File: config.mk
export PLATFORM = ihp-sg13g2
export DESIGN_NAME = ex_mem_stage
export DESIGN_NICKNAME = d
export VERILOG_FILES = /design/src/rtl/ex_mem_stage.sv
export SDC_FILE = /design/constraint.sdc
export NUM_CORES = 1
export LEC_CHECK = 0
export BUFFER_PORTS_ARGS = -buffer_cell sg13g2_buf_4
export CAP_MARGIN = 15
export CORE_UTILIZATION = 40
export DETAILED_ROUTE_END_ITERATION = 8
export PLACE_DENSITY = 0.74
export SLEW_MARGIN = 20
export SYNTH_ARGS = -nofsm -noshare
export SYNTH_HDL_FRONTEND = slang
export SYNTH_SLANG_ARGS = --single-unit
File: constraint.sdc
create_clock -name clk -period 7 [get_ports clk]
set_clock_uncertainty 0.1 [all_clocks]
set_input_delay 1.4 -clock clk [delete_from_list [all_inputs] [get_ports clk]]
set_output_delay 1.4 -clock clk [all_outputs]
set_load 0.03 [all_outputs]
File: src/rtl/ex_mem_stage.sv
// EX/MEM pipeline stage: latches ALU results, issues loads/stores to the D-cache, stalls EX while
// a cache access is outstanding. Optional misaligned-access trap under EXMEM_MISALIGN_TRAP_EN.
module ex_mem_stage #(
  parameter int unsigned bit_size = 32,
  parameter int unsigned reg_bits = 5
) (
  input  logic                clk,
  input  logic                rst,
  input  logic                ex_valid,
  input  logic [bit_size-1:0] ALUOut,
  input  logic                Zero,
  input  logic [bit_size-1:0] ex_WD,
  input  logic [reg_bits-1:0] ex_WR,
  input  logic                ex_RegWrite,
  input  logic                ex_MemRead,
  input  logic                ex_MemWrite,
  input  logic                ex_Branch,
  input  logic                flush,
  output logic                ex_stall,
  output logic                BranchTaken,
  output logic                DC_req,
  output logic                DC_we,
  output logic [bit_size-1:0] DC_addr,
  output logic [bit_size-1:0] DC_wdata,
  input  logic                DC_ready,
  input  logic [bit_size-1:0] DC_rdata,
  output logic                wb_valid,
  output logic                wb_RegWrite,
  output logic [reg_bits-1:0] wb_WR,
  output logic [bit_size-1:0] wb_Data,
  output logic                misalign
);

  typedef enum logic [0:0] {StIdle, StReq} state_e;

  state_e              state_q;
  logic                m_valid_q;
  logic                regwrite_q;
  logic                load_q;
  logic                we_q;
  logic                misalign_q;
  logic [reg_bits-1:0] wr_q;
  logic [bit_size-1:0] data_q;
  logic [bit_size-1:0] addr_q;
  logic [bit_size-1:0] wdata_q;

  logic accept;
  logic is_mem;
  logic trap;

  assign accept = ex_valid & ~flush;
  assign is_mem = ex_MemRead | ex_MemWrite;

`ifdef EXMEM_MISALIGN_TRAP_EN
  assign trap = is_mem & (|ALUOut[1:0]);
`else
  assign trap = 1'b0;
`endif

  always_ff @(posedge clk or posedge rst) begin
    if (rst) begin
      state_q    <= StIdle;
      m_valid_q  <= 1'b0;
      regwrite_q <= 1'b0;
      load_q     <= 1'b0;
      we_q       <= 1'b0;
      misalign_q <= 1'b0;
      wr_q       <= '0;
      data_q     <= '0;
      addr_q     <= '0;
      wdata_q    <= '0;
    end else begin
      unique case (state_q)
        StIdle: begin
          m_valid_q  <= 1'b0;
          misalign_q <= 1'b0;
          if (accept) begin
            wr_q       <= ex_WR;
            data_q     <= ALUOut;
            addr_q     <= {ALUOut[bit_size-1:2], 2'b00};
            wdata_q    <= ex_WD;
            we_q       <= ex_MemWrite;
            load_q     <= ex_MemRead & ~ex_MemWrite;
            // Stores and trapped accesses never write the register file.
            regwrite_q <= ex_RegWrite & ~ex_MemWrite & ~trap;
            misalign_q <= trap;
            if (is_mem && !trap) begin
              state_q <= StReq;
            end else begin
              m_valid_q <= 1'b1;
            end
          end
        end
        StReq: begin
          if (DC_ready) begin
            state_q   <= StIdle;
            m_valid_q <= 1'b1;
            if (load_q) data_q <= DC_rdata;
          end
        end
        default: state_q <= StIdle;
      endcase
    end
  end

  assign ex_stall    = (state_q == StReq);
  assign DC_req      = (state_q == StReq);
  assign DC_we       = we_q;
  assign DC_addr     = addr_q;
  assign DC_wdata    = wdata_q;
  assign BranchTaken = ex_valid & ex_Branch & Zero & ~flush;
  assign wb_valid    = m_valid_q;
  assign wb_RegWrite = regwrite_q;
  assign wb_WR       = wr_q;
  assign wb_Data     = data_q;
  assign misalign    = misalign_q;

endmodule

File: ihp-sg13g2_excerpts/config.mk
# Excerpt of ihp-sg13g2/config.mk
# A value set with ?= is a default, which the design's own settings replace.
export DONT_USE_CELLS += \
sg13g2_lgcp_1 \
sg13g2_sighold \
sg13g2_slgcp_1 \
sg13g2_dfrbp_2
export MIN_ROUTING_LAYER    ?= Metal2
export MAX_ROUTING_LAYER    ?= Metal5
File: ihp-sg13g2_excerpts/tech.lef
# Excerpt of ihp-sg13g2/lef/sg13g2_tech.lef
LAYER Metal2
  TYPE ROUTING ;
  DIRECTION VERTICAL ;
  PITCH 0.48 ;
  WIDTH 0.20 ;
END Metal2
LAYER Metal3
  TYPE ROUTING ;
  DIRECTION HORIZONTAL ;
  PITCH 0.42 ;
  WIDTH 0.20 ;
END Metal3
LAYER Metal4
  TYPE ROUTING ;
  DIRECTION VERTICAL ;
  PITCH 0.48 ;
  WIDTH 0.20 ;
END Metal4
LAYER Metal5
  TYPE ROUTING ;
  DIRECTION HORIZONTAL ;
  PITCH 0.42 ;
  WIDTH 0.20 ;
END Metal5
# Excerpt of ihp-sg13g2/lef/sg13g2_stdcell.lef
SITE CoreSite
  CLASS CORE ;
  SIZE 0.48 BY 3.78 ;
END CoreSite
File: ihp-sg13g2_excerpts/setRC.tcl
# Excerpt of ihp-sg13g2/setRC.tcl
# kohm/um and pF/um, for estimates until the routed wires are extracted.
set_layer_rc -layer Metal2 -resistance 2.53519E-03 -capacitance 1.69121E-04
set_layer_rc -layer Metal3 -resistance 1.54329E-03 -capacitance 1.82832E-04
set_layer_rc -layer Metal4 -resistance 6.31424E-04 -capacitance 1.66454E-04
set_layer_rc -layer Metal5 -resistance 6.84051E-04 -capacitance 8.57431E-05
set_wire_rc -signal -resistance 2.07259E-03 -capacitance 1.73072E-04
set_wire_rc -clock -resistance 2.48603E-03 -capacitance 1.44812E-04
File: ihp-sg13g2_excerpts/cells.lib
/* An excerpt, not the whole library; the values are those that the flow read. Cells: for some kinds
   of gate, the type with the most total area after synthesis of run 1. It also covers part of the
   worst setup path after synthesis of run 1. Delay tables are given for some arcs of that path.
   Other cells, attributes and tables are omitted. */
/* ihp-sg13g2/lib/sg13g2_stdcell_typ_1p20V_25C.lib */
library (sg13g2_stdcell_typ_1p20V_25C) {
  delay_model : table_lookup;
  capacitive_load_unit (1,pf);
  leakage_power_unit : "1pW";
  time_unit : "1ns";
  voltage_unit : "1V";
  nom_temperature : 25;
  nom_voltage : 1.2;
  operating_conditions (sg13g2_stdcell_typ_1p20V_25C) {
    process : 1;
    temperature : 25;
    voltage : 1.2;
  }
  lu_table_template (TIMING_DELAY_7x7ds1) {
    variable_1 : input_net_transition;
    variable_2 : total_output_net_capacitance;
  }
  cell (sg13g2_a221oi_1) {
    area : 14.5152;
    cell_leakage_power : 157.856;
    pin (Y) {
      direction : "output";
      function : "!((A1*A2)+(B1*B2)+C1)";
    }
    pin (A1) {
      direction : "input";
      capacitance : 0.00296655;
    }
    pin (A2) {
      direction : "input";
      capacitance : 0.00300247;
    }
    pin (B1) {
      direction : "input";
      capacitance : 0.00292453;
    }
    pin (B2) {
      direction : "input";
      capacitance : 0.00302059;
    }
    pin (C1) {
      direction : "input";
      capacitance : 0.0028559;
    }
  }
  cell (sg13g2_and3_1) {
    area : 12.7008;
    pin (X) {
      direction : "output";
      function : "(A*B*C)";
      timing () {
        related_pin : "C";
        timing_sense : positive_unate;
        timing_type : combinational;
        cell_rise (TIMING_DELAY_7x7ds1) {
          index_1 ("0.0186, 0.0966, 0.174, 0.3294, 0.6408, 1.263, 2.5074");
          index_2 ("0.001, 0.0234, 0.039, 0.0648, 0.108, 0.18, 0.3");
          values ( \
            "0.102966, 0.178324, 0.22243, 0.294124, 0.413739, 0.612853, 0.944214", \
            "0.132, 0.208011, 0.252019, 0.323793, 0.443281, 0.642261, 0.973695", \
            "0.152779, 0.230248, 0.274508, 0.346346, 0.466001, 0.665074, 0.997022", \
            "0.18448, 0.264937, 0.309197, 0.381143, 0.500783, 0.699853, 1.03113", \
            "0.230182, 0.31692, 0.361601, 0.433694, 0.553215, 0.752401, 1.08406", \
            "0.288852, 0.39, 0.4359, 0.508476, 0.62829, 0.827051, 1.15799", \
            "0.366046, 0.489932, 0.541633, 0.617824, 0.73948, 0.938305, 1.27002" \
          );
        }
      }
    }
    pin (A) {
      direction : "input";
      capacitance : 0.00253572;
    }
    pin (B) {
      direction : "input";
      capacitance : 0.00251441;
    }
    pin (C) {
      direction : "input";
      capacitance : 0.00252248;
    }
  }
  cell (sg13g2_buf_16) {
    area : 45.36;
    cell_leakage_power : 1385.39;
    pin (X) {
      direction : "output";
      function : "A";
    }
    pin (A) {
      direction : "input";
      capacitance : 0.0170499;
    }
  }
  cell (sg13g2_dfrbpq_1) {
    area : 48.9888;
    cell_leakage_power : 510.516;
    pin (Q) {
      direction : "output";
      function : "IQ";
    }
    pin (CLK) {
      direction : "input";
      capacitance : 0.00276968;
    }
    pin (D) {
      direction : "input";
      capacitance : 0.00141962;
    }
    pin (RESET_B) {
      direction : "input";
      capacitance : 0.00508666;
    }
    ff (IQ,IQN) {
      clear : "RESET_B'";
      clocked_on : "CLK";
      next_state : "D";
    }
  }
  cell (sg13g2_mux2_1) {
    area : 18.144;
    cell_leakage_power : 246.339;
    pin (X) {
      direction : "output";
      function : "(!S*A0)+(S*A1)";
    }
    pin (A0) {
      direction : "input";
      capacitance : 0.00278055;
    }
    pin (A1) {
      direction : "input";
      capacitance : 0.00288461;
    }
    pin (S) {
      direction : "input";
      capacitance : 0.00505031;
    }
  }
  cell (sg13g2_nor2b_1) {
    area : 9.072;
    pin (Y) {
      direction : "output";
      function : "!(A+!B_N)";
      timing () {
        related_pin : "B_N";
        timing_sense : positive_unate;
        timing_type : combinational;
        cell_rise (TIMING_DELAY_7x7ds1) {
          index_1 ("0.0186, 0.0966, 0.174, 0.3294, 0.6408, 1.263, 2.5074");
          index_2 ("0.001, 0.0234, 0.039, 0.0648, 0.108, 0.18, 0.3");
          values ( \
            "0.0718906, 0.203199, 0.292994, 0.441362, 0.689935, 1.10338, 1.79305", \
            "0.105429, 0.236985, 0.327056, 0.475574, 0.724119, 1.13847, 1.82787", \
            "0.126989, 0.258726, 0.348764, 0.49739, 0.746092, 1.15988, 1.85035", \
            "0.15766, 0.290193, 0.380441, 0.529099, 0.777586, 1.19165, 1.88131", \
            "0.199678, 0.335331, 0.425212, 0.574097, 0.822785, 1.23694, 1.92687", \
            "0.257633, 0.399417, 0.489182, 0.638048, 0.887326, 1.3009, 1.99071", \
            "0.33249, 0.488753, 0.578974, 0.728364, 0.977157, 1.39116, 2.08124" \
          );
        }
      }
    }
    pin (A) {
      direction : "input";
      capacitance : 0.00292348;
    }
    pin (B_N) {
      direction : "input";
      capacitance : 0.00226593;
    }
  }
  cell (sg13g2_nor3_1) {
    area : 9.072;
    cell_leakage_power : 95.0841;
    pin (Y) {
      direction : "output";
      function : "!(A+B+C)";
    }
    pin (A) {
      direction : "input";
      capacitance : 0.00301098;
    }
    pin (B) {
      direction : "input";
      capacitance : 0.00302226;
    }
    pin (C) {
      direction : "input";
      capacitance : 0.00289876;
    }
  }
}
# ---- Cells and area after synthesis of run 1, for the excerpt's cell types
# cell n area_um2
set synth_cells_by_type {}
lappend synth_cells_by_type {dfrbpq_1 104 5094.8}
lappend synth_cells_by_type {mux2_1 140 2540.2}
lappend synth_cells_by_type {buf_16 7 317.5}
lappend synth_cells_by_type {a221oi_1 9 130.6}
lappend synth_cells_by_type {nor3_1 9 81.6}
lappend synth_cells_by_type {nor2b_1 4 36.3}
lappend synth_cells_by_type {and3_1 1 12.7}
lappend synth_cells_by_type {{types not in the excerpt (14)} 47 430.0}
lappend synth_cells_by_type {total 321 8643.8}

# ---- Cell delays on the worst setup path before layout of run 1
# OpenSTA, ideal clock, no wires.
dict set report synth_launch {
  kind {input to output}
  port_arrival_ns 1.4000
}
# cell arc edges input_transition_ns fanout load_pF cell_delay_ns out_arrival_ns
set synth_path_arcs {}
lappend synth_path_arcs {nor2b_1 {B_N to Y} {rise to rise} 0.0000 2 0.0059 0.0925 1.4925}
lappend synth_path_arcs {and3_1 {C to X} {rise to rise} 0.0669 1 0.0300 0.2153 1.7078}
dict set report synth_path_end {
  arrival_time_ns 1.7078
  t_required_ns 5.5000
  path_slack_ns 3.7922
}

==> metrics, run 1 <==
share of cells above drive strength 1 around two fifths; Synth Register Bits approximately 100; GPL Wtd Cong 0.565; clk buf depth 2; post-route ant nets 0; routed wl Metal4 roughly 34 µm; Vias/cell approximately 5.6; Post-synth top cells mux2_1 (140), dfrbpq_1 (104), inv_1 (10); CP Capture Type primary output; top-count cell post-synth mux2_1; largest net degree at the start of global routing 17; maxcap violations 0; synth warn 1; CTS H-tree depth 4; Fmax approximately 300 MHz; crit path from ex_valid; Initial Util ~41%; CTS tree done; # diodes 0; Clk Tree Root Cell buf_8; pwr dens between 150 and 200 nW/µm²; insertion delay to the later sink of the worst-skew pair about 290 ps; DP HPWL between 15 and 20 mm; CP Data Required Time 5500 ps; violated checks fanout limit; Rows 38; max-fanout violation count 1; initial antenna violation count 0; first-pass GRT wire length around 29 mm; I/O pins ~220; crit path DAT about 1800 ps; detailed-route DRC error count 0; cts hold-fix bufs 0; register area share after synthesis roughly three fifths; CP Class input port to primary output; synthesized cell area slightly below 9000 µm²; Setup-failing EPs final 0; number of port buffers ~220; wire per inst 33.8 µm; Hold WC Path Type flop to flop; Reg clk slew, reported paths ~30 ps; Fin Setup TNS 0 ps; Pleak around 0.67 µW; placed inst area approximately 12000 µm²; syn avg cell area approximately 27 µm²; Final Hold Fails 0; die area about 33000 µm²; Slew Viols, Final 0; CTS buffer count 17; Synth top area share between 50% and 60%; Cells after Synth 321; GRT Resource Usage Total around 8%; Floorplan Core Area roughly 21000 µm²; CTS sink count 104; Area Overhead vs Synth 42.8%; post-synth top area cell dfrbpq_1; # Taps 0; status finished, violations left; Cell variety after synth 21; top post-synthesis cells by area dfrbpq_1 (59%), mux2_1 (29%), buf_16 (3.7%), a221oi_1 (1.5%), nor3_1 (0.94%); nets between 600 and 700; top_reg_cell synth dfrbpq_1; grt ovf 0; worst-margin pin slew approximately 250 ps; Non-Filler Instances slightly below 600; PostCTS Resize Cnt 0; RSZ-0062 raised after global routing false; First-pass DRT Iterations 4; Placed Cells around 550; die width ~180 µm; Final Util ~60%; maximum vdd drop between 3 and 4 mV; Hold Crit Start wb_Data[5]; Die Ht 182 µm; Min Clock Period, post-route 3340 ps; post-CTS setup buffers 0; 1st-iter DRT viols around 140; vias in the first global route approximately 3800; WL Metal2 around 11 mm; Via Count around 3300; Startpoint Class input port; final wirelength a little under 20 mm; hold_ws 203 ps; fill count around 1000; post-route cell area approximately 12000 µm²; DR WL Metal3 between 8 and 9 mm; Worst Path Max Fanout 2; reg2reg start DC_req; Max-slew headroom 89.9%; Final period util a little under half
worst paths after layout:
kind / end / slack, ps / cells after the start
setup / recovery: BranchTaken / 3660 / 4
hold / removal: wb_Data[5] / 200 / 2
setup reg to reg: DC_wdata[16] / 5320 / 5
hold reg to reg: wb_Data[5] / 200 / 2
max in group asynchronous: wb_Data[27] / 4670 / 5
min in group asynchronous: wb_Data[14] / 1320 / 2
cell type report:
cell class	instances	area, µm²	area share (%)
Sequential cell	104	5090	41.3
Timing Repair Buffer	256	3420	27.7
Multi-Input combinational cell	181	2960	24.0
Clock buffer	17	749	6.07
Inverter	10	54.4	0.441
Clock inverter	8	43.5	0.353
Tie cell	3	21.8	0.176
critical path, cell delays in order:
cell     delay [ps]
buf_4            70
nor2b_1         120
and3_1          140
buf_4           110
where the power goes:
part	switching (µW)	internal [µW]
Combinational	261	300
Sequential	66.0	990
Clock	175	345
logic make-up (layout without fill, tap and decap cells):
group | Yosys count | in the layout | synth area share (%)
muxes | 140 | 140 | 29.4
and+or+nand+nor | 29 | 29 | 3.04
AOI/OAI and AO/OA | 12 | 12 | 1.83
DFF | 104 | 104 | 58.9
buffers and inverters | 35 | 291 | 6.72
other | 1 | 3 | 0.0840
sequential cells by signal, summed over array words and instances, names as in the netlist:
| signal | flops |
|---|---|
| DC_wdata | 32 |
| wb_Data | 32 |
| DC_addr | 30 |
| wb_WR | 5 |
| DC_req | 1 |
| DC_we | 1 |
| load_q | 1 |
| wb_RegWrite | 1 |
| wb_valid | 1 |
routing by layer:
| layer | vias to the layer above | track usage [%] | part of all wire, % |
|---|---|---|---|
| Metal1 | 1729 | - | - |
| Metal2 | 1520 | 21.1 | 58 |
| Metal3 | 10 | 12.0 | 42 |
| Metal4 | 0 | 0 | 0.17 |
| Metal5 | - | 0 | 0 |
stage by stage:
step	total power, µW	setup WS (ps)
final	2140	3660
after detailed placement	1630	3670
after global routing	2210	3650
after CTS	2150	3670
after global placement	1620	3660
after floorplan	1370	3500
layout by cell type, fill, tap and decap left out:
master / instances
buf_1: 41
tielo: 3
nor4_1: 1
nor3_1: 9
nor2b_1: 4
nand2b_1: 2
and3_1: 1
nor2_2: 1
a221oi_1: 9
nor2_1: 8
inv_1: 18
dfrbpq_1: 104
o21ai_1: 3
nand2b_2: 1
buf_16: 16
and2_1: 1
mux2_1: 140
nand2_2: 1
buf_8: 1
buf_4: 215
(Power assumes the default switching activity.)
==> run 2: changes to the inputs <==
- PLACE_DENSITY: 0.74 -> 0.77
- clock period: 7 -> 2.7 ns (I/O delays scaled with it)
==> run 2 against run 1 <==
  * The run still ends with fanout limit unresolved
  * Register-to-register slack worse by 4100 ps
  * Sequential cell count unchanged
  * Count of clock-buffer cells in the layout unchanged
  * Critical endpoint is now ex_stall
==> metrics, run 2 (synthesis gave the netlist of run 1 again) <==
status finished, violations left; violated checks fanout limit; Initial Util 41.1%; CP max stage delay 220 ps; 1st-iter DRT viols about 140; detailed-route DRC error count 0; CTS buffer count 17; CTS sink count 104; most common cell after layout, fill and taps aside buf_4; insertion delay to the later sink of the worst-skew pair approximately 290 ps; final wirelength just under 20 mm; Via Count between 3000 and 4000; wire per inst around 33 µm; Crit Reg-Reg Endpoint wb_Data[8]; # Taps 0; commonest cells after routing, fill and taps aside buf_4 (215), mux2_1 (140), dfrbpq_1 (104); Die Ht 182 µm; die width approximately 180 µm; DP HPWL between 15 and 20 mm; pwr dens roughly 450 nW/µm²; Buf+Inv Stages, Crit Path 3; Max-slew headroom between 90% and 100%; CP Capture Type primary output; CP Class flop to primary output; # diodes 0; Final Util roughly 59%; Reg clk slew, reported paths 30 ps; PostCTS Resize Cnt 0; Critical Path Most Common Cell buf_1; initial antenna violation count 0; Startpoint Class flop; Vias/cell 5.57; end of the worst hold path wb_Data[7]; cts hold-fix bufs 0; hold_ws between 200 and 250 ps; Clk Tree Root Cell buf_8; Floorplan Core Area ~21000 µm²; reg2reg start DC_req; Fin Setup TNS 0 ps; Final period util 62.6%; worst-margin pin slew 241 ps; hold path cells 2; largest net degree at the start of global routing 17; Hold WC Path Type flop to flop; Worst Path Max Fanout 8; RSZ-0062 raised after global routing false; Hold Crit Start wb_Data[7]; nets 690; die area 33100 µm²; Pleak 0.664 µW; crit path DAT roughly 1100 ps; post-CTS setup buffers 0; worst reg2reg path depth 5; number of port buffers roughly 220; First-pass DRT Iterations 4; maxcap violations 0; clk buf depth 2; share of cells above drive strength 1 between 40% and 50%; crit-path leading delay family buffers and inverters; CTS tree done; FF-to-FF setup slack 1190 ps; fill count about 1000; Setup-failing EPs final 0; CTS H-tree depth 4; CP Cell Sequence buf_1, buf_1, buf_4; Slew Viols, Final 0; Area Overhead vs Synth 43.4%; max-fanout violation count 1; Final Hold Fails 0; CP Data Required Time between 2000 and 2500 ps; grt ovf 0; Rows 38; Min Clock Period, post-route 1690 ps; Crit-path slowest cell buf_1; I/O pins between 200 and 250; GRT Resource Usage Total around 8%; post-route ant nets 0; GPL Wtd Cong slightly below 0.6; Fmax around 590 MHz; first-pass GRT wire length 29.3 mm; maximum vdd drop 3.42 mV; vias in the first global route about 3800
run 2: cell types whose count changed in the layout (fill, tap and decap cells not counted):
cell / previous run / this run
buf_2: 0 / 4
buf_1: 41 / 43
run 2: stage by stage:
step | instance area [µm²] | power, µW | std cells | setup WS (ps)
after global routing | 12400 | 5740 | 585 | 903
final | 12400 | 5540 | 585 | 1010
after global placement | 11600 | 4200 | 560 | 828
after detailed placement | 11600 | 4230 | 560 | 763
after CTS | 12400 | 5590 | 585 | 963
after floorplan | 8660 | 3550 | 323 | 63.7
run 2: cell type report:
class	count	area, µm²	share of cell area [%]
Sequential cell	104	5090	41.1
Timing Repair Buffer	262	3470	28.0
Multi-Input combinational cell	181	2960	23.9
Clock buffer	17	749	6.05
Inverter	10	54.4	0.439
Clock inverter	8	43.5	0.351
Tie cell	3	21.8	0.176
run 2: report_power, final:
part           internal (µW)  total [µW]  switching, µW
logic                    780        1450            674
clock network            895        1350            451
registers               2570        2740            174
total                   4240        5540           1300
run 2: routing by layer:
layer	global-route usage, %	routed length (µm)	share of wire [%]
Metal5	0	0	0
Metal4	0	105	0.54
Metal3	12.4	8650	44
Metal2	20.4	10800	55
run 2: worst max path at each step:
stage,from,endpoint,depth (start not counted)
5_1_grt,DC_req,ex_stall,3
3_5_place_dp,flush,DC_addr[3],7
2_1_floorplan,rst,DC_addr[10],1
4_1_cts,DC_req,DC_req,3
3_3_place_gp,flush,DC_addr[3],7
6_report,DC_req,ex_stall,3
run 2: worst register-to-register path, stage by stage, from the launching register on:
cell	delay, ps
dfrbpq_1	200
buf_1	180
buf_1	220
buf_1	270
buf_1	230
mux2_1	200
==> run 3: changes to the inputs <==
- ABC_AREA: not set -> 1
- PLACE_DENSITY: 0.77 -> 0.75
- clock period: 2.7 -> 1.6 ns (I/O delays scaled with it)
==> run 3 against run 2 <==
  * The run still ends with fanout limit unresolved
  * Synthesized cell count up 65%
  * Synthesized area down 0.52%
  * Worst setup slack worse by 730 ps
  * Design area up 2.7%
  * First-iteration DRC count up 49%
  * Sequential share of layout area down 1.1 points
  * Die area down 0.42%
  * Final cell count up 40%
  * Power up 54%
  * Wire length up 9.5%
  * Critical path type is now flop to flop
  * Critical endpoint is now wb_Data[25]
  * Largest cell class unchanged
  * Highest routed layer unchanged
==> metrics, run 3 <==
max-fanout violation count 1; Min Clock Period, post-route between 1000 and 1500 ps; Post-synth top cells nand2_1 (140), o21ai_1 (105), dfrbpq_1 (104); Reg clk slew, reported paths 30 ps; GPL Wtd Cong between 0.5 and 0.6; wire per inst 26.1 µm; xor and xnor fraction of the mapped netlist area 0%; Crit-path slowest cell dfrbpq_1; CP Cell Sequence buf_1, buf_1, buf_1, nand2_1, o21ai_1, nand2_2, nand2_1; First-pass DRT Iterations 4; synth warn 1; clk buf depth 2; worst-margin pin slew 238 ps; Fin Setup TNS 0 ps; total area of sequential cells between 5000 and 6000 µm²; crit path DAT ~1400 ps; post-synth top area cell dfrbpq_1; die area 33000 µm²; fill count 1071; most common cell after layout, fill and taps aside buf_4; vias in the first global route roughly 4500; PostCTS Resize Cnt 0; Final period util between 80 and 90%; # diodes 0; CTS tree done; CTS H-tree depth 4; die width around 180 µm; DP HPWL between 15 and 20 mm; Worst Path Max Fanout 8; post-synthesis simple-gate area fraction around a fifth; Floorplan Core Area approximately 21000 µm²; initial antenna violation count 0; Slew Viols, Final 0; post-CTS setup buffers 0; Vias/cell ~5.2; maxcap violations 0; post-synthesis mux area share 0%; nets 923; top_reg_cell synth dfrbpq_1; Synth Register Bits about 100; maximum vdd drop roughly 20 mV; top post-synthesis cells by area dfrbpq_1 (59%), nand2_1 (12%), o21ai_1 (11%), inv_1 (4.7%), nand2_2 (3.9%); CP Capture Type flop; crit-path leading delay family buffers and inverters; CTS buffer count 17; synthesized cell area between 8000 and 9000 µm²; Max-slew headroom around 91%; Startpoint Class flop; violated checks fanout limit; Clk Tree Root Cell buf_8; grt ovf 0; 1st-iter DRT viols about 210; Cells after Synth between 500 and 600; largest net degree at the start of global routing 17; I/O pins around 220; register area share after synthesis about 59%; pwr dens 672 nW/µm²; share of cells above drive strength 1 approximately 34%; Via Count roughly 4300; Final Hold Fails 0; number of port buffers around 220; detailed-route DRC error count 0; CP Data Required Time between 1500 and 2000 ps; Initial Util ~41%; CP Class flop to flop; Final Util a little over 60%; cts hold-fix bufs 0; Die Ht approximately 180 µm; area of the multi-input gates ~2600 µm²; insertion delay to the later sink of the worst-skew pair 290 ps; largest family of logic cells by synthesized area simple AND/OR/NAND/NOR gates; top-count cell post-synth nand2_1; post-route ant nets 0; status finished, violations left; RSZ-0062 raised after global routing false; Critical Path Most Common Cell buf_1; Fmax 758 MHz; Hold WC Path Type input port to flop; Compound-Gate Fraction of Synth Area between 10 and 15%; Buf+Inv Stages, Crit Path 3; Cell variety after synth 15; Pleak 0.629 µW; Synth top area share 59.3%; CP max stage delay between 200 and 300 ps; final wirelength around 21 mm; Rows 38; Setup-failing EPs final 0; Area Overhead vs Synth 48.0%; # Taps 0; GRT Resource Usage Total 8.71%; syn avg cell area 16.2 µm²; first-pass GRT wire length between 30 and 40 mm; CTS sink count approximately 100; commonest cells after routing, fill and taps aside buf_4 (216), nand2_1 (140), o21ai_1 (105)
## run 3: changes by cell type in the layout (fill, tap and decap cells not counted), sizes merged, moves of 8 or more
| cell | previous run | this run |
|---|---|---|
| inv | 18 | 83 |
| nand3 | 0 | 34 |
| nand2 | 1 | 171 |
| o21ai | 3 | 105 |
| mux2 | 140 | 0 |
| buf | 279 | 315 |
| nor2 | 9 | 1 |
| a221oi | 9 | 0 |
## run 3: final cells by class
class                      instances  area share (%)
multi-input combinational        313            20.8
tie                                3           0.171
timing repair buffer             298            29.5
clock buffer                      17            5.89
inverter                          75            3.24
sequential                       104            40.0
clock inverter                     8           0.342
## run 3: worst register-to-register path: cells and delay by family, from the launching register on
kind / cells / stage delay (ps)
buffers and inverters: 3 / 530
AO/OA/AOI/OAI: 1 / 80
AND/OR/NAND/NOR: 3 / 190
flip-flops: 1 / 290
## run 3: report_power, final
group	switching (µW)	internal, µW
combinational	1040	839
sequential	217	4190
clock	751	1510
total	2010	6540
## run 3: final timing paths
path                        startpoint  cells past startpoint  slack, ps            to
setup / recovery                DC_req                      7        280   wb_Data[25]
hold / removal                ex_WD[7]                      3         80   DC_wdata[7]
setup reg to reg                DC_req                      7        280   wb_Data[25]
hold reg to reg            DC_addr[12]                      2        190   DC_addr[12]
max in group asynchronous          rst                      4        750  DC_wdata[15]
min in group asynchronous          rst                      2        220    DC_addr[9]
## run 3: cells by family after synthesis
logic type             count (synthesis)
AOI/OAI and AO/OA                    105
buffers and inverters                113
DFF                                  104
other                                  1
and+or+nand+nor                      208
## run 3: layer usage
layer / up-vias / wire length, µm / part of all wire [%] / GRT usage, %
Metal5: - / 0 / 0 / 0
Metal4: 0 / 265 / 1.2 / 0.0954
Metal3: 68 / 10300 / 48 / 15.0
Metal2: 1889 / 10800 / 51 / 20.3
Metal1: 2304 / - / - / -
## run 3: metrics by stage
| step | total power, µW | hold WS, ps | cell area [µm²] | worst slack, ps | cells |
|---|---|---|---|---|---|
| finish | 8550 | 84.2 | 12700 | 280 | 818 |
| global route | 8860 | 45.7 | 12700 | 154 | 818 |
| CTS | 8620 | 60.0 | 12700 | 248 | 818 |
| detailed placement | 6330 | 187 | 11900 | 182 | 793 |
| global placement | 6290 | 183 | 11900 | 240 | 791 |
| floorplan | 5330 | 167 | 8610 | 62.2 | 533 |
